The PDK used here is ASAP7 with modified .lib files: the timing, capacitance and power values were changed, while the .lef, .gds and wire RC files are unchanged. All results below are for the modified .lib, and differ from what the original PDK gives.

--- config.mk ---
export PLATFORM = asap7
export DESIGN_NAME = datapath_banked
export DESIGN_NICKNAME = d
export VERILOG_FILES = /design/src/rtl/datapath_pkg.sv /design/src/rtl/datapath_banked_alu_w.sv /design/src/rtl/datapath_banked.sv
export SDC_FILE = /design/constraint.sdc
export NUM_CORES = 1
export LEC_CHECK = 0
export CAP_MARGIN = 20
export CELL_PAD_IN_SITES_DETAIL_PLACEMENT = 1
export CELL_PAD_IN_SITES_GLOBAL_PLACEMENT = 1
export CORE_MARGIN = 2.5
export CORE_UTILIZATION = 35
export CORNER = WC
export CTS_CLUSTER_SIZE = 24
export DETAILED_ROUTE_END_ITERATION = 16
export DONT_BUFFER_PORTS = 1
export HOLD_SLACK_MARGIN = 15.0
export MAX_ROUTING_LAYER = M5
export PLACE_DENSITY_LB_ADDON = 0.08
export SLEW_MARGIN = 20
export SYNTH_ARGS = -nofsm -noshare
export SYNTH_HDL_FRONTEND = slang
export SYNTH_SLANG_ARGS = --single-unit
export WC_NLDM_LIB_FILES = /design/modified/asap7sc7p5t_AO_RVT_SS_nldm_211120.lib /design/modified/asap7sc7p5t_INVBUF_RVT_SS_nldm_220122.lib /design/modified/asap7sc7p5t_OA_RVT_SS_nldm_211120.lib /design/modified/asap7sc7p5t_SIMPLE_RVT_SS_nldm_211120.lib /design/modified/asap7sc7p5t_SEQ_RVT_SS_nldm_220123.lib
--- constraint.sdc ---
# times in ps, capacitances in fF
create_clock -name clock -period 1628 [get_ports clock]
set_clock_uncertainty 10 [all_clocks]
set_input_delay 244.2 -clock clock [delete_from_list [all_inputs] [get_ports clock]]
set_output_delay 244.2 -clock clock [all_outputs]
set_load 5 [all_outputs]
--- src/rtl/datapath_pkg.sv ---
// Shared encodings for the banked datapath: acc/register input selects, ALU codes
// and the pair-load sequencer states.
package datapath_pkg;

    localparam logic [2:0] ACC_IN_REG    = 3'd0;
    localparam logic [2:0] ACC_IN_ALU    = 3'd1;
    localparam logic [2:0] ACC_IN_IMM    = 3'd2;
    localparam logic [2:0] ACC_IN_CARRY  = 3'd3;
    localparam logic [2:0] ACC_IN_CARRY2 = 3'd4;

    localparam logic [1:0] REG_IN_ACC  = 2'd0;
    localparam logic [1:0] REG_IN_ALU  = 2'd1;
    localparam logic [1:0] REG_IN_DATA = 2'd2;

    // SUB is a + ~b + cin, so carry-out is the "no borrow" flag
    localparam logic [2:0] ALU_OP_ADD  = 3'd0;
    localparam logic [2:0] ALU_OP_SUB  = 3'd1;
    localparam logic [2:0] ALU_OP_AND  = 3'd2;
    localparam logic [2:0] ALU_OP_OR   = 3'd3;
    localparam logic [2:0] ALU_OP_XOR  = 3'd4;
    localparam logic [2:0] ALU_OP_PASS = 3'd5;

    localparam logic [1:0] ALU_IN_ACC  = 2'd0;
    localparam logic [1:0] ALU_IN_REG  = 2'd1;
    localparam logic [1:0] ALU_IN_DATA = 2'd2;
    localparam logic [1:0] ALU_IN_IMM  = 2'd3;

    localparam logic [1:0] CIN_ZERO   = 2'd0;
    localparam logic [1:0] CIN_ONE    = 2'd1;
    localparam logic [1:0] CIN_CARRY  = 2'd2;
    localparam logic [1:0] CIN_NCARRY = 2'd3;

    typedef enum logic [1:0] {
        PAIR_IDLE = 2'd0,
        PAIR_HI   = 2'd1,
        PAIR_LO   = 2'd2
    } pair_state_e;

endpackage

--- src/rtl/datapath_banked_alu_w.sv ---
// Combinational WIDTH-bit ALU; bit WIDTH of the result is the carry-out.
module alu_w
    import datapath_pkg::*;
#(
    parameter int WIDTH = 4
) (
    input  logic [2:0]       op,
    input  logic [WIDTH-1:0] a,
    input  logic [WIDTH-1:0] b,
    input  logic             cin,
    output logic [WIDTH:0]   y
);

    always_comb begin
        y = 'x;
        case (op)
            ALU_OP_ADD:  y = {1'b0, a} + {1'b0, b} + (WIDTH+1)'(cin);
            ALU_OP_SUB:  y = {1'b0, a} + {1'b0, ~b} + (WIDTH+1)'(cin);
            ALU_OP_AND:  y = {1'b0, a & b};
            ALU_OP_OR:   y = {1'b0, a | b};
            ALU_OP_XOR:  y = {1'b0, a ^ b};
            ALU_OP_PASS: y = {1'b0, a};
            default:     y = 'x;
        endcase
    end

endmodule

--- src/rtl/datapath_banked.sv ---
// Banked accumulator/carry/register-file datapath with a two-cycle pair-load sequencer.
// Optional context shadow enabled by defining DATAPATH_SHADOW_EN.
module datapath_banked
    import datapath_pkg::*;
#(
    parameter  int WIDTH     = 4,
    parameter  int NUM_REGS  = 16,
    parameter  int NUM_BANKS = 2,
    localparam int RIDX_W    = $clog2(NUM_REGS),
    localparam int BANK_W    = (NUM_BANKS > 1) ? $clog2(NUM_BANKS) : 1
) (
    input  logic                clock,
    input  logic                reset,
    input  logic [WIDTH-1:0]    data,
    input  logic [RIDX_W-1:0]   inst_operand,
    input  logic                clear_carry,
    input  logic                write_carry,
    input  logic                clear_accumulator,
    input  logic                write_accumulator,
    input  logic [2:0]          acc_input_sel,
    input  logic                write_register,
    input  logic [1:0]          reg_input_sel,
    input  logic [2:0]          alu_op,
    input  logic [1:0]          alu_in0_sel,
    input  logic [1:0]          alu_in1_sel,
    input  logic [1:0]          alu_cin_sel,
    input  logic                bank_write,
    input  logic [BANK_W-1:0]   bank_in,
    input  logic                pair_load,
    input  logic                save_ctx,
    input  logic                restore_ctx,
    output logic [WIDTH-1:0]    regval,
    output logic [2*WIDTH-1:0]  pair_val,
    output logic [WIDTH-1:0]    acc_out,
    output logic                carry_out,
    output logic [BANK_W-1:0]   bank_sel,
    output logic                pair_busy,
    output logic                shadow_valid
);

    localparam logic [BANK_W-1:0] BANK_MASK = BANK_W'(NUM_BANKS - 1);

    logic [NUM_BANKS-1:0][NUM_REGS-1:0][WIDTH-1:0] rf;
    logic [WIDTH-1:0]  acc_q, acc_nx, acc_in, reg_wr_val, imm;
    logic              carry_q, carry_nx, alu_cin;
    logic [BANK_W-1:0] bank_q, bank_nx;
    logic [WIDTH-1:0]  alu_a, alu_b;
    logic [WIDTH:0]    alu_res;
    logic [RIDX_W-1:0] pair_hi_idx, pair_lo_idx;

    pair_state_e       state_q, state_d;
    logic [RIDX_W-1:0] pair_base_q, pair_wr_idx;
    logic [BANK_W-1:0] pair_bank_q;

    assign imm         = WIDTH'(inst_operand);
    assign pair_hi_idx = inst_operand & ~RIDX_W'(1);
    assign pair_lo_idx = inst_operand | RIDX_W'(1);

    assign regval    = rf[bank_q][inst_operand];
    assign pair_val  = {rf[bank_q][pair_hi_idx], rf[bank_q][pair_lo_idx]};
    assign acc_out   = acc_q;
    assign carry_out = carry_q;
    assign bank_sel  = bank_q;
    assign pair_busy = (state_q != PAIR_IDLE);

    always_comb begin
        alu_a = 'x;
        case (alu_in0_sel)
            ALU_IN_ACC:  alu_a = acc_q;
            ALU_IN_REG:  alu_a = regval;
            ALU_IN_DATA: alu_a = data;
            ALU_IN_IMM:  alu_a = imm;
            default:     alu_a = 'x;
        endcase
        alu_b = 'x;
        case (alu_in1_sel)
            ALU_IN_ACC:  alu_b = acc_q;
            ALU_IN_REG:  alu_b = regval;
            ALU_IN_DATA: alu_b = data;
            ALU_IN_IMM:  alu_b = imm;
            default:     alu_b = 'x;
        endcase
        alu_cin = 1'bx;
        case (alu_cin_sel)
            CIN_ZERO:   alu_cin = 1'b0;
            CIN_ONE:    alu_cin = 1'b1;
            CIN_CARRY:  alu_cin = carry_q;
            CIN_NCARRY: alu_cin = ~carry_q;
            default:    alu_cin = 1'bx;
        endcase
    end

    alu_w #(.WIDTH(WIDTH)) u_alu (
        .op  (alu_op),
        .a   (alu_a),
        .b   (alu_b),
        .cin (alu_cin),
        .y   (alu_res)
    );

    always_comb begin
        acc_in = 'x;
        case (acc_input_sel)
            ACC_IN_REG:    acc_in = regval;
            ACC_IN_ALU:    acc_in = alu_res[WIDTH-1:0];
            ACC_IN_IMM:    acc_in = imm;
            ACC_IN_CARRY:  acc_in = WIDTH'(carry_q);
            ACC_IN_CARRY2: acc_in = carry_q ? WIDTH'(10) : WIDTH'(9);
            default:       acc_in = 'x;
        endcase
        reg_wr_val = 'x;
        case (reg_input_sel)
            REG_IN_ACC:  reg_wr_val = acc_q;
            REG_IN_ALU:  reg_wr_val = alu_res[WIDTH-1:0];
            REG_IN_DATA: reg_wr_val = data;
            default:     reg_wr_val = 'x;
        endcase
    end

`ifdef DATAPATH_SHADOW_EN
    logic [WIDTH-1:0]  sh_acc;
    logic              sh_carry, sh_valid_q;
    logic [BANK_W-1:0] sh_bank;
    logic              do_restore;

    assign do_restore   = restore_ctx && sh_valid_q;
    assign shadow_valid = sh_valid_q;

    // A pending restore suppresses a same-cycle save, whether or not it takes effect
    always_ff @(posedge clock or posedge reset) begin
        if (reset) begin
            sh_acc     <= '0;
            sh_carry   <= 1'b0;
            sh_bank    <= '0;
            sh_valid_q <= 1'b0;
        end else if (do_restore) begin
            sh_valid_q <= 1'b0;
        end else if (save_ctx && !restore_ctx) begin
            sh_acc     <= acc_q;
            sh_carry   <= carry_q;
            sh_bank    <= bank_q;
            sh_valid_q <= 1'b1;
        end
    end
`else
    logic unused_ctx;
    assign unused_ctx   = save_ctx ^ restore_ctx;
    assign shadow_valid = 1'b0;
`endif

    always_comb begin
        acc_nx   = acc_q;
        carry_nx = carry_q;
        bank_nx  = bank_q;
        if (clear_accumulator)      acc_nx = '0;
        else if (write_accumulator) acc_nx = acc_in;
        if (clear_carry)            carry_nx = 1'b0;
        else if (write_carry)       carry_nx = alu_res[WIDTH];
        if (bank_write)             bank_nx = bank_in & BANK_MASK;
`ifdef DATAPATH_SHADOW_EN
        if (do_restore) begin
            acc_nx   = sh_acc;
            carry_nx = sh_carry;
            bank_nx  = sh_bank;
        end
`endif
    end

    always_ff @(posedge clock or posedge reset) begin
        if (reset) begin
            acc_q   <= '0;
            carry_q <= 1'b1;
            bank_q  <= '0;
        end else begin
            acc_q   <= acc_nx;
            carry_q <= carry_nx;
            bank_q  <= bank_nx;
        end
    end

    always_comb begin
        state_d = state_q;
        case (state_q)
            PAIR_IDLE: if (pair_load) state_d = PAIR_HI;
            PAIR_HI:   state_d = PAIR_LO;
            PAIR_LO:   state_d = PAIR_IDLE;
            default:   state_d = PAIR_IDLE;
        endcase
    end

    assign pair_wr_idx = (state_q == PAIR_HI) ? pair_base_q : (pair_base_q | RIDX_W'(1));

    // Pair index and bank are captured at start so later bank_write does not redirect it
    always_ff @(posedge clock or posedge reset) begin
        if (reset) begin
            state_q     <= PAIR_IDLE;
            pair_base_q <= '0;
            pair_bank_q <= '0;
        end else begin
            state_q <= state_d;
            if (state_q == PAIR_IDLE && pair_load) begin
                pair_base_q <= pair_hi_idx;
                pair_bank_q <= bank_q;
            end
        end
    end

    always_ff @(posedge clock or posedge reset) begin
        if (reset)               rf <= '0;
        else if (pair_busy)      rf[pair_bank_q][pair_wr_idx] <= data;
        else if (write_register) rf[bank_q][inst_operand] <= reg_wr_val;
    end

endmodule

--- asap7_excerpts/config.mk ---
# Some lines of asap7/config.mk
# The design's config.mk overrides what is set with ?=.
export DONT_USE_CELLS          = *x1p*_ASAP7* *xp*_ASAP7*
export DONT_USE_CELLS          += SDF* ICG*
export MIN_ROUTING_LAYER       ?= M2
export MIN_CLK_ROUTING_LAYER   ?= M4
export MAX_ROUTING_LAYER       ?= M7
--- asap7_excerpts/tech.lef ---
# Some lines of asap7/lef/asap7_tech_1x_201209.lef
LAYER M2
  TYPE ROUTING ;
  DIRECTION HORIZONTAL ;
  WIDTH 0.018 ;
  PITCH 0.045 0.036 ;
END M2
LAYER M3
  TYPE ROUTING ;
  DIRECTION VERTICAL ;
  PITCH 0.036 ;
  WIDTH 0.018 ;
END M3
LAYER M4
  TYPE ROUTING ;
  DIRECTION HORIZONTAL ;
  PITCH 0.048 ;
  WIDTH 0.024 ;
END M4
LAYER M5
  TYPE ROUTING ;
  DIRECTION VERTICAL ;
  PITCH 0.048 ;
  WIDTH 0.024 ;
END M5
LAYER M6
  TYPE ROUTING ;
  DIRECTION HORIZONTAL ;
  PITCH 0.064 ;
  WIDTH 0.032 ;
END M6
LAYER M7
  TYPE ROUTING ;
  DIRECTION VERTICAL ;
  PITCH 0.064 ;
  WIDTH 0.032 ;
  TYPE ROUTING ;
  DIRECTION VERTICAL ;
END M7
# Some lines of asap7/lef/asap7sc7p5t_28_R_1x_220121a.lef
SITE asap7sc7p5t
  CLASS CORE ;
  SIZE 0.054 BY 0.270 ;
END asap7sc7p5t
--- asap7_excerpts/setRC.tcl ---
# Some lines of asap7/setRC.tcl
# Resistance in kohm and capacitance in fF, per um of wire. Final timing uses extracted values instead.
set_layer_rc -layer M2 -resistance 4.62311E-02 -capacitance 1.84542E-01
set_layer_rc -layer M3 -resistance 3.63251E-02 -capacitance 1.53955E-01
set_layer_rc -layer M4 -resistance 2.03083E-02 -capacitance 1.89434E-01
set_layer_rc -layer M5 -resistance 1.93005E-02 -capacitance 1.71593E-01
set_layer_rc -layer M6 -resistance 1.18619E-02 -capacitance 1.76146E-01
set_layer_rc -layer M7 -resistance 1.25311E-02 -capacitance 1.47030E-01
set_wire_rc -signal -resistance 3.23151E-02 -capacitance 1.73323E-01
set_wire_rc -clock -resistance 5.13971E-02 -capacitance 1.44549E-01
--- asap7_excerpts/modified/cells.lib ---
/* modified .lib (not the original values) */
/* An excerpt, not the whole library; the values are the modified ones that the flow read. Cells:
   for some kinds of gate, the type with the most total area after synthesis (run 1). It also covers
   part of the worst setup path after synthesis (run 1). Some of that path's arcs have their delay
   table, with only the index points near the path's slews and loads. Where several tables fit an
   arc's edges, the slowest sets its delay; tables that set no delay on this path are left out. The
   other tables are samples, cut to their first index points. All files have the units and
   conditions of the first. Everything else is left out. */
/* /design/modified/asap7sc7p5t_AO_RVT_SS_nldm_211120.lib (modified) */
library (asap7sc7p5t_AO_RVT_SS_nldm_211120) {
  delay_model : table_lookup;
  capacitive_load_unit (1,ff);
  leakage_power_unit : "1pW";
  time_unit : "1ps";
  voltage_unit : "1V";
  nom_voltage : 0.63;
  lu_table_template (delay_template_7x7_x1) {
    variable_1 : input_net_transition;
    variable_2 : total_output_net_capacitance;
  }
  power_lut_template (power_template_7x7_x1) {
    variable_1 : input_transition_time;
    variable_2 : total_output_net_capacitance;
  }
  cell (AO21x1_ASAP7_75t_R) {
    area : 0.08748;
    leakage_power () {
      value : 1164.77;
    }
    pin (Y) {
      direction : output;
      function : "(A1 * A2) + (B)";
      max_capacitance : 46.08;
      internal_power () {
        related_pin : "B";
        when : "(!A1 * !A2)";
        rise_power (power_template_7x7_x1) {
          index_1 ("5, 10, 20");
          index_2 ("0.72, 1.44, 2.88");
          values ( \
            "0.0957782, 0.0989202, 0.101321", \
            "0.0930038, 0.0962674, 0.0988955", \
            "0.0879028, 0.0907904, 0.0940601" \
          );
        }
      }
    }
    pin (A1) {
      direction : input;
      capacitance : 0.355009;
      rise_capacitance : 0.355009;
      fall_capacitance : 0.349871;
    }
    pin (A2) {
      direction : input;
      capacitance : 0.364494;
      rise_capacitance : 0.36433;
      fall_capacitance : 0.364494;
    }
    pin (B) {
      direction : input;
      capacitance : 0.365107;
      rise_capacitance : 0.362485;
      fall_capacitance : 0.365107;
    }
  }
  cell (AO32x1_ASAP7_75t_R) {
    area : 0.11664;
    pin (Y) {
      direction : output;
      function : "(A1 * A2 * A3) + (B1 * B2)";
      max_capacitance : 46.08;
      timing () {
        related_pin : "B1";
        timing_sense : positive_unate;
        timing_type : combinational;
        when : "(A1 * A2 * !A3 * B2)";
        cell_fall (delay_template_7x7_x1) {
          index_1 ("5, 10");
          index_2 ("0.72, 1.44");
          values ( \
            "49.1929, 55.2776", \
            "50.5689, 56.6768" \
          );
        }
      }
    }
    pin (A1) {
      direction : input;
      capacitance : 0.322215;
      rise_capacitance : 0.320233;
      fall_capacitance : 0.322215;
    }
    pin (A2) {
      direction : input;
      capacitance : 0.264169;
      rise_capacitance : 0.264169;
      fall_capacitance : 0.262319;
    }
    pin (A3) {
      direction : input;
      capacitance : 0.297496;
      rise_capacitance : 0.297496;
      fall_capacitance : 0.29486;
    }
    pin (B1) {
      direction : input;
      capacitance : 0.28662;
      rise_capacitance : 0.28662;
      fall_capacitance : 0.286458;
    }
    pin (B2) {
      direction : input;
      capacitance : 0.257435;
      rise_capacitance : 0.257435;
      fall_capacitance : 0.254544;
    }
  }
}
/* /design/modified/asap7sc7p5t_INVBUF_RVT_SS_nldm_220122.lib (modified) */
library (asap7sc7p5t_INVBUF_RVT_SS_nldm_211120) {
  lu_table_template (delay_template_7x7_x1) {
    variable_1 : input_net_transition;
    variable_2 : total_output_net_capacitance;
  }
  power_lut_template (power_template_7x7_x1) {
    variable_1 : input_transition_time;
    variable_2 : total_output_net_capacitance;
  }
  cell (BUFx2_ASAP7_75t_R) {
    area : 0.0729;
    leakage_power () {
      value : 1565.3;
    }
    pin (Y) {
      direction : output;
      function : "A";
      max_capacitance : 92.16;
      timing () {
        related_pin : "A";
        timing_sense : positive_unate;
        timing_type : combinational;
        cell_rise (delay_template_7x7_x1) {
          index_1 ("5, 10, 20, 40, 80");
          index_2 ("1.44, 2.88, 5.76");
          values ( \
            "27.0919, 32.9723, 43.6956", \
            "29.1977, 35.1044, 45.7173", \
            "33.1857, 39.0391, 49.7723", \
            "40.7392, 46.6154, 57.3586", \
            "52.0518, 58.0935, 68.9774" \
          );
        }
      }
      internal_power () {
        related_pin : "A";
        rise_power (power_template_7x7_x1) {
          index_1 ("5, 10");
          index_2 ("1.44, 2.88, 5.76");
          values ( \
            "0.180753, 0.188986, 0.195429", \
            "0.178254, 0.186211, 0.192723" \
          );
        }
      }
    }
    pin (A) {
      direction : input;
      capacitance : 0.45585;
      rise_capacitance : 0.45585;
      fall_capacitance : 0.455738;
    }
  }
  cell (INVx1_ASAP7_75t_R) {
    area : 0.04374;
    leakage_power () {
      value : 346.507;
    }
    pin (Y) {
      direction : output;
      function : "!A";
      max_capacitance : 46.08;
      timing () {
        related_pin : "A";
        timing_sense : negative_unate;
        timing_type : combinational;
        cell_rise (delay_template_7x7_x1) {
          index_1 ("20, 40, 80");
          index_2 ("1.44, 2.88");
          values ( \
            "20.83, 30.4882", \
            "27.8992, 38.382", \
            "37.4416, 51.921" \
          );
        }
      }
    }
    pin (A) {
      direction : input;
      capacitance : 0.526677;
      rise_capacitance : 0.526677;
      fall_capacitance : 0.526082;
    }
  }
}
/* /design/modified/asap7sc7p5t_OA_RVT_SS_nldm_211120.lib (modified) */
library (asap7sc7p5t_OA_RVT_SS_nldm_211120) {
  lu_table_template (delay_template_7x7_x1) {
    variable_1 : input_net_transition;
    variable_2 : total_output_net_capacitance;
  }
  cell (OA211x2_ASAP7_75t_R) {
    area : 0.11664;
    pin (Y) {
      direction : output;
      function : "(A1 * B * C) + (A2 * B * C)";
      max_capacitance : 92.16;
      timing () {
        related_pin : "B";
        timing_sense : positive_unate;
        timing_type : combinational;
        when : "(A1 * A2 * C)";
        cell_fall (delay_template_7x7_x1) {
          index_1 ("10, 20, 40");
          index_2 ("1.44, 2.88, 5.76");
          values ( \
            "60.8932, 67.8655, 78.8216", \
            "64.4801, 71.4495, 82.3885", \
            "72.3474, 79.3121, 90.304" \
          );
        }
      }
    }
    pin (A1) {
      direction : input;
      capacitance : 0.321288;
      rise_capacitance : 0.319538;
      fall_capacitance : 0.321288;
    }
    pin (A2) {
      direction : input;
      capacitance : 0.341796;
      rise_capacitance : 0.341796;
      fall_capacitance : 0.341477;
    }
    pin (B) {
      direction : input;
      capacitance : 0.259109;
      rise_capacitance : 0.259109;
      fall_capacitance : 0.255554;
    }
    pin (C) {
      direction : input;
      capacitance : 0.266361;
      rise_capacitance : 0.266361;
      fall_capacitance : 0.261471;
    }
  }
  cell (OA21x2_ASAP7_75t_R) {
    area : 0.10206;
    leakage_power () {
      value : 1272.8;
    }
    pin (Y) {
      direction : output;
      function : "(A1 * B) + (A2 * B)";
      max_capacitance : 92.16;
    }
    pin (A1) {
      direction : input;
      capacitance : 0.364234;
      rise_capacitance : 0.360915;
      fall_capacitance : 0.364234;
    }
    pin (A2) {
      direction : input;
      capacitance : 0.385476;
      rise_capacitance : 0.385476;
      fall_capacitance : 0.384923;
    }
    pin (B) {
      direction : input;
      capacitance : 0.377442;
      rise_capacitance : 0.377442;
      fall_capacitance : 0.373138;
    }
  }
}
/* /design/modified/asap7sc7p5t_SIMPLE_RVT_SS_nldm_211120.lib (modified) */
library (asap7sc7p5t_SIMPLE_RVT_SS_nldm_211120) {
  lu_table_template (delay_template_7x7_x1) {
    variable_1 : input_net_transition;
    variable_2 : total_output_net_capacitance;
  }
  cell (AND2x2_ASAP7_75t_R) {
    area : 0.08748;
    leakage_power () {
      value : 2326.21;
    }
    pin (Y) {
      direction : output;
      function : "(A * B)";
      max_capacitance : 92.16;
    }
    pin (A) {
      direction : input;
      capacitance : 0.456446;
      rise_capacitance : 0.456446;
      fall_capacitance : 0.445897;
    }
    pin (B) {
      direction : input;
      capacitance : 0.500196;
      rise_capacitance : 0.499686;
      fall_capacitance : 0.500196;
    }
  }
  cell (AND3x1_ASAP7_75t_R) {
    area : 0.08748;
    pin (Y) {
      direction : output;
      function : "(A * B * C)";
      max_capacitance : 46.08;
      timing () {
        related_pin : "C";
        timing_sense : positive_unate;
        timing_type : combinational;
        cell_fall (delay_template_7x7_x1) {
          index_1 ("20, 40, 80");
          index_2 ("0.72, 1.44, 2.88");
          values ( \
            "23.6997, 27.1943, 33.5465", \
            "29.3143, 32.8355, 39.2017", \
            "37.0018, 40.7554, 47.302" \
          );
        }
      }
    }
    pin (A) {
      direction : input;
      capacitance : 0.559641;
      rise_capacitance : 0.557987;
      fall_capacitance : 0.559641;
    }
    pin (B) {
      direction : input;
      capacitance : 0.521356;
      rise_capacitance : 0.521356;
      fall_capacitance : 0.512024;
    }
    pin (C) {
      direction : input;
      capacitance : 0.52055;
      rise_capacitance : 0.52055;
      fall_capacitance : 0.509415;
    }
  }
  cell (FAx1_ASAP7_75t_R) {
    area : 0.20412;
    leakage_power () {
      value : 2040.59;
    }
    pin (CON) {
      direction : output;
      function : "(!A * !B) + (!A * !CI) + (!B * !CI)";
      max_capacitance : 46.08;
    }
    pin (SN) {
      direction : output;
      function : "(A * B * !CI) + (A * !B * CI) + (!A * B * CI) + (!A * !B * !CI)";
      max_capacitance : 46.08;
      timing () {
        related_pin : "A";
        timing_sense : non_unate;
        timing_type : combinational;
        cell_rise (delay_template_7x7_x1) {
          index_1 ("20, 40");
          index_2 ("0.72, 1.44");
          values ( \
            "66.1976, 90.0893", \
            "72.0671, 96.1635" \
          );
        }
      }
    }
    pin (A) {
      direction : input;
      capacitance : 1.54691;
      rise_capacitance : 1.54691;
      fall_capacitance : 1.54387;
    }
    pin (B) {
      direction : input;
      capacitance : 1.69259;
      rise_capacitance : 1.69165;
      fall_capacitance : 1.69259;
    }
    pin (CI) {
      direction : input;
      capacitance : 1.28441;
      rise_capacitance : 1.28018;
      fall_capacitance : 1.28441;
    }
  }
  cell (NAND2x1_ASAP7_75t_R) {
    area : 0.08748;
    leakage_power () {
      value : 856.716;
    }
    pin (Y) {
      direction : output;
      function : "(!A) + (!B)";
      max_capacitance : 46.08;
      timing () {
        related_pin : "A";
        timing_sense : negative_unate;
        timing_type : combinational;
        cell_rise (delay_template_7x7_x1) {
          index_1 ("5, 10");
          index_2 ("0.72, 1.44, 2.88");
          values ( \
            "16.9077, 22.269, 32.7655", \
            "18.7649, 24.1722, 34.7123" \
          );
        }
      }
    }
    pin (A) {
      direction : input;
      capacitance : 0.850907;
      rise_capacitance : 0.850907;
      fall_capacitance : 0.821026;
    }
    pin (B) {
      direction : input;
      capacitance : 0.850488;
      rise_capacitance : 0.850404;
      fall_capacitance : 0.850488;
    }
  }
  cell (NOR2x1_ASAP7_75t_R) {
    area : 0.08748;
    leakage_power () {
      value : 906.195;
    }
    pin (Y) {
      direction : output;
      function : "(!A * !B)";
      max_capacitance : 46.08;
      timing () {
        related_pin : "B";
        timing_sense : negative_unate;
        timing_type : combinational;
        cell_fall (delay_template_7x7_x1) {
          index_1 ("20, 40");
          index_2 ("0.72, 1.44, 2.88");
          values ( \
            "15.4593, 19.281, 26.4083", \
            "20.5977, 25.8017, 33.9297" \
          );
        }
      }
    }
    pin (A) {
      direction : input;
      capacitance : 0.864989;
      rise_capacitance : 0.840045;
      fall_capacitance : 0.864989;
    }
    pin (B) {
      direction : input;
      capacitance : 0.879202;
      rise_capacitance : 0.879202;
      fall_capacitance : 0.877617;
    }
  }
  cell (OR4x1_ASAP7_75t_R) {
    area : 0.10206;
    leakage_power () {
      value : 816.031;
    }
    pin (Y) {
      direction : output;
      function : "(A) + (B) + (C) + (D)";
      max_capacitance : 46.08;
      timing () {
        related_pin : "D";
        timing_sense : positive_unate;
        timing_type : combinational;
        cell_fall (delay_template_7x7_x1) {
          index_1 ("10, 20, 40");
          index_2 ("0.72, 1.44, 2.88");
          values ( \
            "53.8564, 59.7244, 69.1157", \
            "55.5256, 61.4013, 70.7897", \
            "58.4894, 64.3719, 73.753" \
          );
        }
      }
    }
    pin (A) {
      direction : input;
      capacitance : 0.437651;
      rise_capacitance : 0.437651;
      fall_capacitance : 0.435424;
    }
    pin (B) {
      direction : input;
      capacitance : 0.402805;
      rise_capacitance : 0.39775;
      fall_capacitance : 0.402805;
    }
    pin (C) {
      direction : input;
      capacitance : 0.399624;
      rise_capacitance : 0.393378;
      fall_capacitance : 0.399624;
    }
    pin (D) {
      direction : input;
      capacitance : 0.414707;
      rise_capacitance : 0.40708;
      fall_capacitance : 0.414707;
    }
  }
  cell (TIEHIx1_ASAP7_75t_R) {
    area : 0.04374;
    leakage_power () {
      value : 0.778679;
    }
    pin (H) {
      direction : output;
      function : "1";
    }
  }
  cell (XNOR2x2_ASAP7_75t_R) {
    area : 0.16038;
    leakage_power () {
      value : 3017.56;
    }
    pin (Y) {
      direction : output;
      function : "(A * B) + (!A * !B)";
      max_capacitance : 92.16;
      timing () {
        related_pin : "A";
        timing_sense : positive_unate;
        timing_type : combinational;
        when : "B";
        cell_rise (delay_template_7x7_x1) {
          index_1 ("5, 10, 20");
          index_2 ("1.44, 2.88, 5.76");
          values ( \
            "38.0266, 45.0444, 57.1699", \
            "39.6047, 46.625, 58.7517", \
            "42.7151, 49.7225, 61.853" \
          );
        }
      }
    }
    pin (A) {
      direction : input;
      capacitance : 0.811972;
      rise_capacitance : 0.811239;
      fall_capacitance : 0.811972;
    }
    pin (B) {
      direction : input;
      capacitance : 0.772912;
      rise_capacitance : 0.772912;
      fall_capacitance : 0.696283;
    }
  }
}
/* /design/modified/asap7sc7p5t_SEQ_RVT_SS_nldm_220123.lib (modified) */
library (asap7sc7p5t_SEQ_RVT_SS_nldm_220123) {
  lu_table_template (delay_template_7x7) {
    variable_1 : input_net_transition;
    variable_2 : total_output_net_capacitance;
  }
  power_lut_template (passive_power_template_7x1) {
    variable_1 : input_transition_time;
  }
  cell (DFFASRHQNx1_ASAP7_75t_R) {
    area : 0.37908;
    leakage_power () {
      value : 3643.99;
    }
    pin (QN) {
      direction : output;
      function : "IQN";
      max_capacitance : 46.08;
      timing () {
        related_pin : "CLK";
        timing_sense : non_unate;
        timing_type : rising_edge;
        cell_rise (delay_template_7x7) {
          index_1 ("5, 10, 20");
          index_2 ("0.72, 1.44, 2.88");
          values ( \
            "71.6405, 79.3648, 92.1732", \
            "73.3904, 81.1287, 93.9333", \
            "76.9228, 84.6685, 97.4748" \
          );
        }
      }
    }
    pin (CLK) {
      direction : input;
      capacitance : 0.412283;
      rise_capacitance : 0.412283;
      fall_capacitance : 0.411726;
      internal_power () {
        when : "(!D * !RESETN * !SETN * !QN)";
        rise_power (passive_power_template_7x1) {
          index_1 ("5, 10");
          values ( \
            "0.307789, 0.305509" \
          );
        }
      }
    }
    pin (D) {
      direction : input;
      capacitance : 0.50142;
      rise_capacitance : 0.50142;
      fall_capacitance : 0.495608;
    }
    pin (RESETN) {
      direction : input;
      capacitance : 0.668824;
      rise_capacitance : 0.668824;
      fall_capacitance : 0.666013;
    }
    pin (SETN) {
      direction : input;
      capacitance : 0.975089;
      rise_capacitance : 0.975089;
      fall_capacitance : 0.974605;
    }
    ff (IQN,IQNN) {
      clear : "!SETN";
      clocked_on : "CLK";
      next_state : "!D";
      preset : "!RESETN";
    }
  }
}
Results with the modified .lib:
# --- After elaboration in Yosys (flattened, before gate mapping) ---
# Cells that the tools add are included.
op_classes:
  n_eq_ne: 22
  order_cmp: 10
  reduce_logical: 16
  mux: 34
  n_addsub: 4
  n_bitwise: 5
ops:
  columns: ["op", "n"]
  rows:
  - ["bitwise mux 128 bit", 2]
  - ["two-way mux 128 bit", 2]
  - ["two-way mux 64 bit", 4]
  - ["demux 64 bit (select 1 bit)", 2]
  - ["demux 4 bit (select 4 bit)", 2]
  - ["case mux 4 bit (4 select lines)", 2]
  - ["case mux 5 bit (6 select lines)", 1]
  - ["two-way mux 4 bit", 7]
  - ["binary-select mux 4 bit (select 3 bit)", 2]
  - ["< comparator 4 x 5 -> 1 bit (second input constant)", 4]
  - ["case mux 4 bit (5 select lines)", 1]
  - ["binary-select mux 4 bit (select 4 bit)", 1]
  - ["== test 2 bit (second input constant)", 7]
  - ["== test 3 x 2 -> 1 bit (second input constant)", 4]
  - ["case mux 4 bit (3 select lines)", 1]
  - ["adder 4 x 4 -> 5 bit", 2]
  - ["adder 5 x 1 -> 5 bit", 2]
  - ["== test 2 x 1 -> 1 bit (second input constant)", 5]
  - ["zero test 2 bit", 5]
  - ["== test 3 bit (second input constant)", 3]
  - [">= comparator 4 x 1 -> 1 bit (second input constant)", 2]
  - ["nonzero test 2 bit", 4]
  - ["== test 3 x 1 -> 1 bit (second input constant)", 2]
  - ["zero test 3 bit", 2]
  - ["13 further kinds", 22]
word_totals:
  wordCells: 129
  ff_bits: 140

# --- Depth between registers and ports, before layout ---
# Gate-level depths: netlist (run 1).
logic_depth:
  depth_word: 13
  depth_mapped: 25

# --- Modules after synthesis ---
# Synthesis (run 1) repeated with hierarchy kept, for this count alone.
unflattened:
  hier_cells: 1349
  hier_area_um2: 166.562
by_module_without_submodules:
  columns: ["module", "cells_per_inst", "seq_area_each_um2", "area_each_um2", "n_inst"]
  rows:
  - ["datapath_banked", 1274, 53.071, 158.718, 1]
  - ["alu_w", 75, 0.000, 7.844, 1]

# --- Worst setup path after synthesis (run 1) ---
# Ideal clock, no wire load.
synth_timing:
  path_type: "input to register"
  startpoint: "in inst_operand[0]"
  endpoint: "reg rf[35] in the netlist's numbering"
  stages: 24
  setup_slack_ps: 284.1
  t_arrival_ps: 1302.0
  t_required_ps: 1586.1
  cell_sequence: "BUFx4f > NOR2x1 > BUFx2 > OA211x2 > AO21x1 > OA21x2 > OR4x1 > BUFx6f > AO221x1 > BUFx2 > INVx1 > FAx1 > MAJx2 > MAJx2 > FAx1 > AOI22x1 > AND3x1 > AO32x1 > OR4x1 > AOI21x1 > BUFx2 > BUFx2 > AO21x1 > BUFx2"
synth_between:
  elab_chain_cells: 11
  word_cells_on_any_way: 24
  classes_between: "4 x add/sub; 2 x order compare; 13 x mux; 4 x bitwise; 1 x reduce/logical"
synth_lines:
  columns: ["item", "line", "text"]
  rows:
  - ["start, declared", "datapath_banked.sv:15", "input logic [RIDX_W-1:0] inst_operand,"]
  - ["binary-select mux 4 bit (select 4 bit) *", "datapath_banked.sv:59", "assign regval = rf[bank_q][inst_operand];"]
  - ["two-way mux 4 bit (implied by the code) *", "datapath_banked.sv:59", null]
  - ["via regval[0]", "datapath_banked.sv:32", "output logic [WIDTH-1:0] regval,"]
  - ["case mux 4 bit (4 select lines)", "datapath_banked.sv:76", "case (alu_in1_sel)"]
  - ["NOT 4 bit", "datapath_banked_alu_w.sv:18", "ALU_OP_SUB: y = {1'b0, a} + {1'b0, ~b} + (WIDTH+1)'(cin);"]
  - ["adder 4 x 4 -> 5 bit", "datapath_banked_alu_w.sv:18", null]
  - ["adder 5 x 1 -> 5 bit", "datapath_banked_alu_w.sv:18", null]
  - ["case mux 5 bit (6 select lines) *", "datapath_banked_alu_w.sv:16", "case (op)"]
  - ["case mux 4 bit (3 select lines) *", "datapath_banked.sv:112", "case (reg_input_sel)"]
  - ["bitwise mux 128 bit *", "datapath_banked.sv:211", "else if (write_register) rf[bank_q][inst_operand] <= reg_wr_val;"]
  - ["two-way mux 128 bit *", "datapath_banked.sv:211", null]
  - ["two-way mux 128 bit *", "datapath_banked.sv:210", "else if (pair_busy) rf[pair_bank_q][pair_wr_idx] <= data;"]
  - ["end signal, assigned by index", "datapath_banked.sv:210", null]
  - ["end signal, assigned by index", "datapath_banked.sv:211", null]
  - ["end, declared", "datapath_banked.sv:43", "logic [NUM_BANKS-1:0][NUM_REGS-1:0][WIDTH-1:0] rf;"]
# The timed path passes the listed nets; every way through them passes the cells marked *. The select of a mux whose other input is x is not followed.
# A chain may end at the register's enable or synchronous reset.

# --- Worst setup path in the final report (run 1) ---
layout_timing:
  startpoint: "reg bank_q, in the netlist bank_sel"
  endpoint: "reg rf[111] in the netlist's numbering"
layout_between:
  elab_chain_cells: 13
  word_cells_on_any_way: 24
  classes_between: "4 x add/sub; 2 x order compare; 13 x mux; 4 x bitwise; 1 x reduce/logical"
layout_lines:
  columns: ["item", "line", "text"]
  rows:
  - ["start, declared", "datapath_banked.sv:46", "logic [BANK_W-1:0] bank_q, bank_nx;"]
  - ["start signal, assigned", "datapath_banked.sv:177", "bank_q <= bank_nx;"]
  - ["two-way mux 64 bit (implied by the code) * (2 in series)", "datapath_banked.sv:59", null]
  - ["binary-select mux 4 bit (select 4 bit) *", "datapath_banked.sv:59", null]
  - ["two-way mux 4 bit (implied by the code) *", "datapath_banked.sv:59", null]
  - ["via regval[0]", "datapath_banked.sv:32", null]
  - ["case mux 4 bit (4 select lines)", "datapath_banked.sv:76", null]
  - ["NOT 4 bit", "datapath_banked_alu_w.sv:18", null]
  - ["adder 4 x 4 -> 5 bit", "datapath_banked_alu_w.sv:18", null]
  - ["adder 5 x 1 -> 5 bit", "datapath_banked_alu_w.sv:18", null]
  - ["case mux 5 bit (6 select lines) *", "datapath_banked_alu_w.sv:16", null]
  - ["case mux 4 bit (3 select lines) *", "datapath_banked.sv:112", null]
  - ["bitwise mux 128 bit *", "datapath_banked.sv:211", null]
  - ["two-way mux 128 bit *", "datapath_banked.sv:211", null]
  - ["two-way mux 128 bit *", "datapath_banked.sv:210", null]
# Marked as above.

# --- Use of the excerpt's cells after synthesis (run 1) ---
synth_cells_by_type:
  columns: ["cell_type", "n", "total_area_um2"]
  rows:
  - ["DFFASRHQNx1", 140, 53.071]
  - ["BUFx2", 203, 14.799]
  - ["AO21x1", 127, 11.110]
  - ["OA21x2", 108, 11.022]
  - ["AO32x1", 75, 8.748]
  - ["NAND2x1", 97, 8.486]
  - ["INVx1", 135, 5.905]
  - ["OA211x2", 46, 5.365]
  - ["AND2x2", 58, 5.074]
  - ["NOR2x1", 54, 4.724]
  - ["AND3x1", 33, 2.887]
  - ["FAx1", 7, 1.429]
  - ["OR4x1", 9, 0.919]
  - ["XNOR2x2", 2, 0.321]
  - ["TIEHIx1", 1, 0.044]
  - ["types not in the excerpt (27)", 254, 32.674]
  - ["all cells", 1349, 166.576]

# --- Slew, load and delay along the worst setup path after synthesis (run 1) ---
# Ideal clock, no wire load.
synth_launch:
  path_type: "input to register"
  input_arrival_ps: 244.2
synth_arcs:
  columns: ["cell_type", "arc", "edge_in_out", "input_transition_ps", "fanout", "output_load_fF", "arc_delay_ps"]
  rows:
  - ["BUFx4f", "A to Y", "rise to rise", 0.0, 9, 4.86, 27.9]
  - ["NOR2x1", "B to Y", "rise to fall", 25.8, 3, 0.97, 18.4]
  - ["BUFx2", "A to Y", "fall to fall", 17.4, 10, 2.88, 40.7]
  - ["OA211x2", "B to Y", "fall to fall", 24.3, 1, 0.37, 61.0]
  - ["AO21x1", "B to Y", "fall to fall", 21.3, 1, 0.36, 38.2]
  - ["OA21x2", "A1 to Y", "fall to fall", 14.0, 1, 0.40, 38.9]
  - ["OR4x1", "B to Y", "fall to fall", 14.2, 1, 1.01, 53.7]
  - ["BUFx6f", "A to Y", "fall to fall", 23.7, 6, 6.59, 38.0]
  - ["AO221x1", "B2 to Y", "fall to fall", 20.5, 1, 0.46, 50.6]
  - ["BUFx2", "A to Y", "fall to fall", 19.3, 6, 5.67, 49.9]
  - ["INVx1", "A to Y", "fall to rise", 38.9, 1, 1.69, 29.3]
  - ["FAx1", "B to CON", "rise to fall", 35.5, 2, 2.06, 53.0]
  - ["MAJx2", "A to Y", "fall to fall", 72.0, 1, 0.81, 66.3]
  - ["MAJx2", "C to Y", "fall to fall", 20.9, 1, 1.54, 55.0]
  - ["FAx1", "A to SN", "fall to rise", 24.4, 1, 0.71, 67.1]
  - ["AOI22x1", "B2 to Y", "rise to fall", 71.0, 5, 2.04, 44.4]
  - ["AND3x1", "C to Y", "fall to fall", 51.7, 1, 0.29, 29.4]
  - ["AO32x1", "B1 to Y", "fall to fall", 8.4, 1, 0.41, 47.5]
  - ["OR4x1", "D to Y", "fall to fall", 18.6, 2, 0.95, 57.2]
  - ["AOI21x1", "A2 to Y", "fall to rise", 23.1, 5, 1.81, 30.8]
  - ["BUFx2", "A to Y", "rise to rise", 43.8, 10, 3.22, 49.0]
  - ["BUFx2", "A to Y", "rise to rise", 32.6, 10, 3.63, 46.6]
  - ["AO21x1", "A2 to Y", "rise to rise", 35.4, 1, 0.46, 36.7]
  - ["BUFx2", "A to Y", "rise to rise", 16.7, 1, 0.50, 28.1]
synth_path_end:
  t_arrival_ps: 1302.0
  t_required_ps: 1586.1
  setup_slack_ps: 284.1

Results with the modified .lib:
==> impl_metrics.tcl, run 1 <==
set metrics [dict create \
    status "completed" \
    core-area_um2 470.1 \
    numCtsBuffers 17 \
    slowest_delay_ps 122 \
    dpl.hpwl_um 3402 \
    instances_no_fill 1454 \
    hold_viol 0 \
    worstSetupStartpoint "bank_sel" \
    fmax_mhz 709.6 \
    num_vias 12800 \
    end_kind "flip-flop" \
    grt_start_max_net_pins 64 \
    crit_family "compound AO/OA/AOI/OAI gates" \
    synthSimpleGateAreaFrac 0.1589 \
    dieArea_um2 719.0 \
    routed_wl_um 5178 \
    diodes 0 \
    cts_resized 0 \
    synth-xor-area-share 0.003939 \
    synth_comb_area_leader "compound AO/OA/AOI/OAI gates" \
    fin_area_um2 166.3 \
    maxSlewViolCount 0 \
    drive_gt1_frac 0.2210 \
    worstSkewPairLatency_ps 129 \
    crit_buf_inv 4 \
    fillerInstances 2733 \
    setup_viol 0 \
    area.growth.synth_to_final_pct -0.1669 \
    syn_inst 1349 \
    synth_compound_area_frac 0.3510 \
    syn_area_per_cell_um2 0.1235 \
    place_ws_ps 199.0 \
    rsz0062_at_grt "no" \
    ir_drop_mv 1.497 \
    multiInputGateArea_um2 87.41 \
    grt_pass1_wl_um 7290 \
    crit_arrival_ps 1493 \
    async_flop_share 1.000 \
    cts_setup_buffers 0 \
    worstPathRequired_ps 1712 \
    cap_violations 0 \
    slew_headroom 0.2340 \
    final_nets 1322 \
    drt_iter0_drc 511 \
    cp_max_fo 42 \
    setup_tns_ps 0 \
    min_from "rf[125]" \
    seq_area_um2 53.07 \
    slowest_stage "AO221x1" \
    ys_warn_count 1 \
    worst_pin_slew_ps 245.1 \
    place_area_um2 159.4 \
    die_w_um 26.82 \
    cts.sinks 140 \
    grt.total_usage 0.1087 \
    synth_fa_ha_area_frac 0.01094 \
    tritoncts "built" \
    ys_seq_area_frac 0.3186 \
    worst-setup-path-type "reg -> reg" \
    p_per_area_nw_per_um2 3060 \
    regToRegStartpoint "bank_sel" \
    post-route-drc-count 0 \
    die_h_um 26.82 \
    drt-pass1-iter-count 4 \
    wl_per_cell_um 3.561 \
    synth_area_um2 166.6 \
    finalCriticalPeriod_ps 1409 \
    place_inst 1422 \
    port_buffers 0 \
    synth_cell_types 42 \
    rows 80 \
    start_util 0.3544 \
    hold_class "reg -> reg" \
    clockRootBuffer "BUFx8" \
    clockBufferDepth 2 \
    crit_path_start_kind "flip-flop" \
    cts-hold-fix-buffers 0 \
    clk_pin_slew_ps 21 \
    ys.flop_type "DFFASRHQNx1" \
    grt_overflow 0 \
    pin_count 54 \
    htreeDepth 4 \
    ys_ff_latch 140 \
    cp_common_cell "BUFx6f" \
    worstPathCellList "BUFx6f > BUFx6f > AND2x2 > AOI21x1 > AO22x1 > OA21x2 > OR4x1 > AO221x1 > INVx1 > FAx1 > MAJx2 > MAJx2 > FAx1 > AOI22x1 > AND3x1 > AO32x1 > OR4x1 > AOI21x1 > BUFx6f > AO221x1 > OA21x2" \
    grt_pass1_vias 10980 \
    fin_crit_sh 0.8656 \
    detail-route-antenna-nets 0 \
    gp_congestion 0.6065 \
    via_per_inst 8.804 \
    leakage_nw 1160 \
    fin_ws_ps 218.8 \
]
cell usage after synthesis, types with 2 or more instances:
| master | instances | area (um2) |
|---|---|---|
| BUFx2 | 203 | 14.80 |
| DFFASRHQNx1 | 140 | 53.07 |
| INVx1 | 135 | 5.905 |
| AO21x1 | 127 | 11.11 |
| OA21x2 | 108 | 11.02 |
| NAND2x1 | 97 | 8.486 |
| AO32x1 | 75 | 8.748 |
| AO221x1 | 64 | 9.331 |
| AND2x2 | 58 | 5.074 |
| NOR2x1 | 54 | 4.724 |
| AO22x1 | 46 | 6.036 |
| OA211x2 | 46 | 5.365 |
| AND3x1 | 33 | 2.887 |
| BUFx3 | 24 | 2.100 |
| AOI21x1 | 23 | 2.683 |
| AND4x1 | 18 | 1.837 |
| AOI22x1 | 18 | 2.624 |
| AND5x1 | 9 | 1.050 |
| BUFx6f | 9 | 1.312 |
| OR4x1 | 9 | 0.9185 |
| OR2x2 | 8 | 0.6998 |
| FAx1 | 7 | 1.429 |
| OR3x1 | 6 | 0.5249 |
| BUFx12f | 5 | 1.312 |
| BUFx4f | 3 | 0.3499 |
| MAJx2 | 3 | 0.3937 |
| OAI21x1 | 3 | 0.3499 |
| AO222x2 | 2 | 0.3499 |
| INVx4 | 2 | 0.1750 |
| XNOR2x2 | 2 | 0.3208 |
power breakdown:
| part | switching (mW) | leakage, nW | internal, mW |
|---|---|---|---|
| Clock | 0.0362 | 115 | 0.0844 |
| Sequential | 0.0214 | 297 | 0.190 |
| Combinational | 0.0779 | 747 | 0.0984 |
| Total | 0.135 | 1160 | 0.372 |
state kept, by name (all words and copies together) (netlist names):
register     count
rf             128
acc_out          4
pair_base_q      3
state_q          2
bank_sel         1
carry_out        1
pair_bank_q      1
worst reg2reg max path, stage by stage, from the launching register on:
cell	delay, ps
DFFASRHQNx1	99
BUFx6f	70
BUFx6f	105
AND2x2	46
AOI21x1	19
AO22x1	56
OA21x2	41
OR4x1	100
AO221x1	127
INVx1	47
FAx1	63
MAJx2	70
MAJx2	56
FAx1	70
AOI22x1	48
AND3x1	32
AO32x1	49
OR4x1	66
AOI21x1	30
BUFx6f	58
AO221x1	76
OA21x2	37
through the flow:
stage / hold slack (ps) / utilization / power, mW
floorplan: 66.71 / - / 0.4209
global placement: 71.88 / 0.3385 / 0.3889
detailed placement: 72.77 / 0.3391 / 0.3905
CTS: 72.81 / 0.3538 / 0.5118
global route: 76.05 / 0.3538 / 0.5262
finish: 71.72 / 0.3538 / 0.5089
kinds of logic after synthesis:
kind of cell | Yosys count
AO/OA/AOI/OAI | 517
XOR/XNOR | 4
adder cells (fa/ha/maj) | 10
buffers and inverters | 382
flip-flops | 140
other | 2
AND/OR/NAND/NOR | 294
cell usage in the layout (no fill, tap or decap), types with 16 or more instances in the layout:
| master | count |
|---|---|
| AND2x2 | 58 |
| BUFx16f | 16 |
| AO21x1 | 127 |
| TIEHIx1 | 140 |
| AOI21x1 | 23 |
| OA21x2 | 108 |
| AND4x1 | 18 |
| INVx1 | 133 |
| DFFASRHQNx1 | 140 |
| AO221x1 | 64 |
| OA211x2 | 46 |
| AO22x1 | 46 |
| AOI22x1 | 18 |
| NAND2x1 | 97 |
| AO32x1 | 75 |
| NOR2x1 | 54 |
| AND3x1 | 33 |
final timing paths:
check	endpoint	slack, ps	cells after the start
worst max-delay path	rf[111]	219	21
worst min-delay path	rf[125]	72	1
worst max register to register	rf[111]	219	21
worst min register to register	rf[125]	72	1
max in group asynchronous	carry_out	1234	2
min in group asynchronous	rf[36]	135	1
cell type report:
cell class	instances	share of cell area
Inverter	138	0.03717
Clock buffer	24	0.03735
Tap cell	160	0.02806
Clock inverter	8	0.004033
Multi-Input combinational cell	825	0.5256
Tie cell	141	0.03709
Sequential cell	140	0.3191
Timing Repair Buffer	18	0.01157
metal layers:
metal / vias to the layer above / wire, um / global-route usage
M5: 0 / 62 / 0.01556
M1: 4422 / - / -
M6: 0 / 0 / -
M3: 713 / 2492 / 0.1653
M2: 7623 / 2140 / 0.2002
M4: 43 / 483 / 0.02429
M7: - / 0 / -
Note: power is estimated with default switching activity, not from simulation.
==> run 2: changes to the inputs <==
--- a/config.mk
+++ b/config.mk
@@ -5,11 +5,10 @@
 export SDC_FILE = /design/constraint.sdc
 export NUM_CORES = 1
 export LEC_CHECK = 0
+export ABC_AREA = 0
 export CAP_MARGIN = 20
-export CELL_PAD_IN_SITES_DETAIL_PLACEMENT = 1
-export CELL_PAD_IN_SITES_GLOBAL_PLACEMENT = 1
 export CORE_MARGIN = 2.5
-export CORE_UTILIZATION = 35
+export CORE_UTILIZATION = 40
 export CORNER = WC
 export CTS_CLUSTER_SIZE = 24
 export DETAILED_ROUTE_END_ITERATION = 16
Results with the modified .lib:
==> impl_metrics.tcl, run 2 (same netlist as run 1, synthesis figures left out) <==
set metrics [dict create \
    wl_per_cell_um 3.316 \
    clk_pin_slew_ps 24 \
    clockBufferDepth 2 \
    seq_area_um2 53.07 \
    wl_m2_um 1912 \
    drt-pass1-iter-count 4 \
    port_buffers 0 \
    final_cell_mix "140 x DFFASRHQNx1, 140 x TIEHIx1, 133 x INVx1" \
    detail-route-antenna-nets 0 \
    cp_max_fo 61 \
    crit_family "compound AO/OA/AOI/OAI gates" \
    hold_viol 0 \
    instances_no_fill 1441 \
    fillerInstances 2154 \
    setup_tns_ps 0 \
    rsz0062_at_grt "no" \
    tritoncts "built" \
    cap_violations 0 \
    multiInputGateArea_um2 87.41 \
    power_switching_share 0.2710 \
    rows 74 \
    fmax_mhz 703.5 \
    final_nets 1321 \
    worstPathCellList "BUFx6f > NAND2x1 > OA211x2 > AO21x1 > OA21x2 > OR4x1 > AO221x1 > INVx1 > FAx1 > MAJx2 > MAJx2 > FAx1 > AOI22x1 > AND3x1 > AO32x1 > OR4x1 > AOI21x1 > BUFx3 > AO221x1 > OA21x2" \
    via_per_inst 8.853 \
    finalCriticalPeriod_ps 1421 \
    cts.sinks 140 \
    num_vias 12760 \
    grt_overflow 0 \
    cts-hold-fix-buffers 0 \
    slowest_stage "AO221x1" \
    drive_gt1_frac 0.2204 \
    top_layer "M5" \
    worst-setup-path-type "reg -> reg" \
    diodes 0 \
    grt_pass1_vias 10550 \
    worstSkewPairLatency_ps 142 \
    area.growth.synth_to_final_pct -1.112 \
    grt_pass1_wl_um 6813 \
    netSwitchingPower_mw 0.1304 \
    slowest_delay_ps 118 \
    ir_drop_mv 0.8017 \
    htreeDepth 4 \
    place_inst 1403 \
    p_int_mw 0.3496 \
    routed_wl_um 4779 \
    crit_buf_inv 3 \
    wl_m4_um 549 \
    die_h_um 25.41 \
    largest_reg_flops 128 \
    die_w_um 25.41 \
    crit_arrival_ps 1522 \
    status "completed" \
    end_kind "flip-flop" \
    comb_power_share 0.369 \
    power.share.clock 0.194 \
    pin_count 54 \
    grt.total_usage 0.1129 \
    maxSlewViolCount 0 \
    worstPathRequired_ps 1729 \
    fin_crit_sh 0.8731 \
    p_per_area_nw_per_um2 2921 \
    slew_headroom 0.2264 \
    setup_viol 0 \
    cts_resized 0 \
    worst_pin_slew_ps 247.6 \
    pwr-share-seq 0.438 \
    gp_congestion 0.6104 \
    hold_class "reg -> reg" \
    dpl.hpwl_um 3064 \
    place_ws_ps 165.3 \
    wl_m3_um 2240 \
    utilization 0.4050 \
    regMostFlops "rf" \
    leakage_nw 1135 \
    design_power_total_mw 0.4812 \
    fin_ws_ps 206.6 \
    numCtsBuffers 17 \
    grt_start_max_net_pins 75 \
    post-route-drc-count 0 \
    clockRootBuffer "BUFx4" \
    drt_iter0_drc 372 \
    core-area_um2 406.8 \
    cts_setup_buffers 0 \
    crit_path_start_kind "flip-flop" \
    dieArea_um2 645.5 \
    start_util 0.4095 \
]
run 2: power groups by stage:
| stage | combinational, mW | clock, mW | sequential [mW] |
|---|---|---|---|
| after floorplan | 0.210 | 0 | 0.211 |
| after global placement | 0.173 | 0 | 0.213 |
| after detailed placement | 0.174 | 0 | 0.213 |
| after CTS | 0.174 | 0.0939 | 0.211 |
| after global routing | 0.186 | 0.0971 | 0.213 |
| final | 0.177 | 0.0931 | 0.211 |
run 2: area by class of cell:
| type | instances | share of cell area |
|---|---|---|
| clock buffers | 25 | 0.02797 |
| clock inverters | 7 | 0.003540 |
| inverters | 138 | 0.03753 |
| multi-input cells | 825 | 0.5306 |
| flip-flops and latches | 140 | 0.3222 |
| well taps | 148 | 0.02620 |
| tie cells | 141 | 0.03744 |
| repair buffers | 17 | 0.01452 |
run 2: layer usage:
layer,track usage,vias up
M1,-,4421
M2,0.2082,7414
M3,0.1680,859
M4,0.03175,63
M5,0.01392,0
M6,-,0
M7,-,-
run 2: through the flow:
stage | hold WS, ps | cell area [um2]
2_1_floorplan | 66.71 | 172.7
3_3_place_gp | 70.70 | 158.2
3_5_place_dp | 70.28 | 158.2
4_1_cts | 70.52 | 163.4
5_1_grt | 74.57 | 164.7
6_report | 69.73 | 164.7
run 2: worst paths after layout:
check | from | to | slack (ps) | cells after the start
min in group asynchronous | reset | rf[8] | 101 | 1
max reg2reg | bank_sel | rf[7] | 207 | 20
min | rf[125] | rf[125] | 70 | 1
max in group asynchronous | reset | carry_out | 1177 | 4
max | bank_sel | rf[7] | 207 | 20
min reg2reg | rf[125] | rf[125] | 70 | 1
==> run 3: changes to the inputs <==
--- a/config.mk
+++ b/config.mk
@@ -10,12 +10,13 @@
 export CORE_MARGIN = 2.5
 export CORE_UTILIZATION = 40
 export CORNER = WC
+export CTS_BUF_LIST = BUFx2_ASAP7_75t_R BUFx4_ASAP7_75t_R BUFx8_ASAP7_75t_R
 export CTS_CLUSTER_SIZE = 24
 export DETAILED_ROUTE_END_ITERATION = 16
 export DONT_BUFFER_PORTS = 1
 export HOLD_SLACK_MARGIN = 15.0
 export MAX_ROUTING_LAYER = M5
-export PLACE_DENSITY_LB_ADDON = 0.08
+export PLACE_DENSITY = 0.68
 export SLEW_MARGIN = 20
 export SYNTH_ARGS = -nofsm -noshare
 export SYNTH_HDL_FRONTEND = slang
==> constraint.sdc (replaced) <==
# times in ps, capacitances in fF
create_clock -name clock -period 1570 [get_ports clock]
set_clock_uncertainty 10 [all_clocks]
set_input_delay 235.5 -clock clock [delete_from_list [all_inputs] [get_ports clock]]
set_output_delay 235.5 -clock clock [all_outputs]
set_load 5 [all_outputs]
Results with the modified .lib:
==> impl_metrics.tcl, run 3 (same netlist as run 1, synthesis figures left out) <==
set metrics [dict create \
    status "completed" \
    slowest_stage "DFFASRHQNx1" \
    regMostFlops "rf" \
    crit_path_start_kind "flip-flop" \
    dpl.hpwl_um 2766 \
    largest_reg_flops 128 \
    cts_resized 0 \
    num_vias 12760 \
    regToRegStartpoint "bank_sel" \
    wl_m2_um 1501 \
    crit_arrival_ps 1510 \
    fin_crit_sh 0.9037 \
    port_buffers 0 \
    pin_count 54 \
    end_kind "flip-flop" \
    area.growth.synth_to_final_pct -2.171 \
    min_from "rf[125]" \
    slew_headroom 0.1837 \
    diodes 0 \
    core-area_um2 406.8 \
    final_cell_mix "140 x DFFASRHQNx1, 140 x TIEHIx1, 133 x INVx1" \
    cap_violations 0 \
    dieArea_um2 645.5 \
    clk_pin_slew_ps 29 \
    worstSetupStartpoint "bank_sel" \
    finalCriticalPeriod_ps 1419 \
    rows 74 \
    clockRootBuffer "BUFx4" \
    cts-hold-fix-buffers 0 \
    worstPathCellList "BUFx6f > NOR2x1 > AO21x1 > AO22x1 > OA21x2 > OR4x1 > AO221x1 > INVx1 > FAx1 > MAJx2 > MAJx2 > FAx1 > AOI22x1 > AND3x1 > AO32x1 > OR4x1 > AOI21x1 > BUFx3 > AO221x1 > OA21x2" \
    slowest_delay_ps 106 \
    worst-setup-path-type "reg -> reg" \
    routed_wl_um 4266 \
    die_w_um 25.41 \
    cts_setup_buffers 0 \
    cp_max_fo 91 \
    leakage_nw 1095 \
    worstSkewPairLatency_ps 134 \
    worstPathRequired_ps 1661 \
    numCtsBuffers 17 \
    cts.sinks 140 \
    wl_per_cell_um 2.971 \
    die_h_um 25.41 \
    setup_tns_ps 0 \
    grt.total_usage 0.09986 \
    grt_overflow 0 \
    start_util 0.4095 \
    post-route-drc-count 0 \
    detail-route-antenna-nets 0 \
    grt_pass1_vias 10610 \
    final_nets 1316 \
    htreeDepth 4 \
    rsz0062_at_grt "no" \
    worst_pin_slew_ps 261.2 \
    clockBufferDepth 2 \
    tritoncts "built" \
    setup_viol 0 \
    ir_drop_mv 0.8760 \
    fillerInstances 1961 \
    p_per_area_nw_per_um2 2912 \
    place_area_um2 158.1 \
    grt_pass1_wl_um 6259 \
    fin_area_um2 163.0 \
    gp_congestion 0.6555 \
    wl_m4_um 685 \
    fmax_mhz 704.8 \
    drive_gt1_frac 0.2174 \
    grt_start_max_net_pins 92 \
    top_layer "M5" \
    hold_viol 0 \
    hold_class "reg -> reg" \
    drt_iter0_drc 564 \
    drt-pass1-iter-count 4 \
    wl_m3_um 1988 \
    maxSlewViolCount 0 \
    via_per_inst 8.884 \
]
-- run 3: changes by cell type in the layout (fill, tap and decap cells not counted), moves of 2 or more --
cell     before  now
BUFx10       20    0
BUFx12f       3    1
BUFx4f        3    0
BUFx6f        4    2
BUFx8         0   17
INVx2         2    5
INVx4         4    7
-- run 3: power breakdown --
part	internal (mW)	switching [mW]
clock	0.0422	0.0331
sequential	0.196	0.0226
combinational	0.102	0.0781
-- run 3: layout make-up --
| class | count | area [um2] | area share |
|---|---|---|---|
| Clock inverter | 14 | 1.166 | 0.007158 |
| Clock buffer | 18 | 3.076 | 0.01888 |
| Tap cell | 148 | 4.316 | 0.02648 |
| Inverter | 138 | 6.182 | 0.03793 |
| Multi-Input combinational cell | 825 | 87.41 | 0.5364 |
| Sequential cell | 140 | 53.07 | 0.3257 |
| Timing Repair Buffer | 12 | 1.575 | 0.009663 |
| Tie cell | 141 | 6.167 | 0.03785 |
-- run 3: per-layer routing --
layer | up-vias | global-route usage
M4 | 81 | 0.02710
M5 | 0 | 0.01521
M2 | 7070 | 0.1842
M3 | 1195 | 0.1473
M7 | - | -
M6 | 0 | -
M1 | 4411 | -
-- run 3: stage by stage --
step | power, mW | instances | util | hold slack, ps | setup WS (ps)
floorplan | 0.4365 | 1488 | - | 66.71 | 234.8
global placement | 0.3970 | 1402 | 0.3888 | 78.66 | 171.5
detailed placement | 0.3986 | 1402 | 0.3888 | 79.19 | 163.2
CTS | 0.4723 | 1434 | 0.3992 | 79.21 | 191.8
global route | 0.4880 | 1436 | 0.4006 | 80.88 | 116.7
finish | 0.4746 | 1436 | 0.4006 | 79.06 | 151.2
-- run 3: final timing paths --
check | slack [ps] | cells after the start | endpoint
max | 151 | 20 | rf[31]
min | 79 | 1 | rf[125]
max reg2reg | 151 | 20 | rf[31]
min reg2reg | 79 | 1 | rf[125]
max in group asynchronous | 1223 | 2 | carry_out
min in group asynchronous | 92 | 1 | rf[12]
-- run 3: critical path: cells and delay by family (launching register included) --
kind                     cells  cell delay [ps]
flip-flops                   1              106
AND/OR/NAND/NOR              4              216
buffers and inverters        3              222
AO/OA/AOI/OAI                9              493
adder cells (fa/ha/maj)      4              271
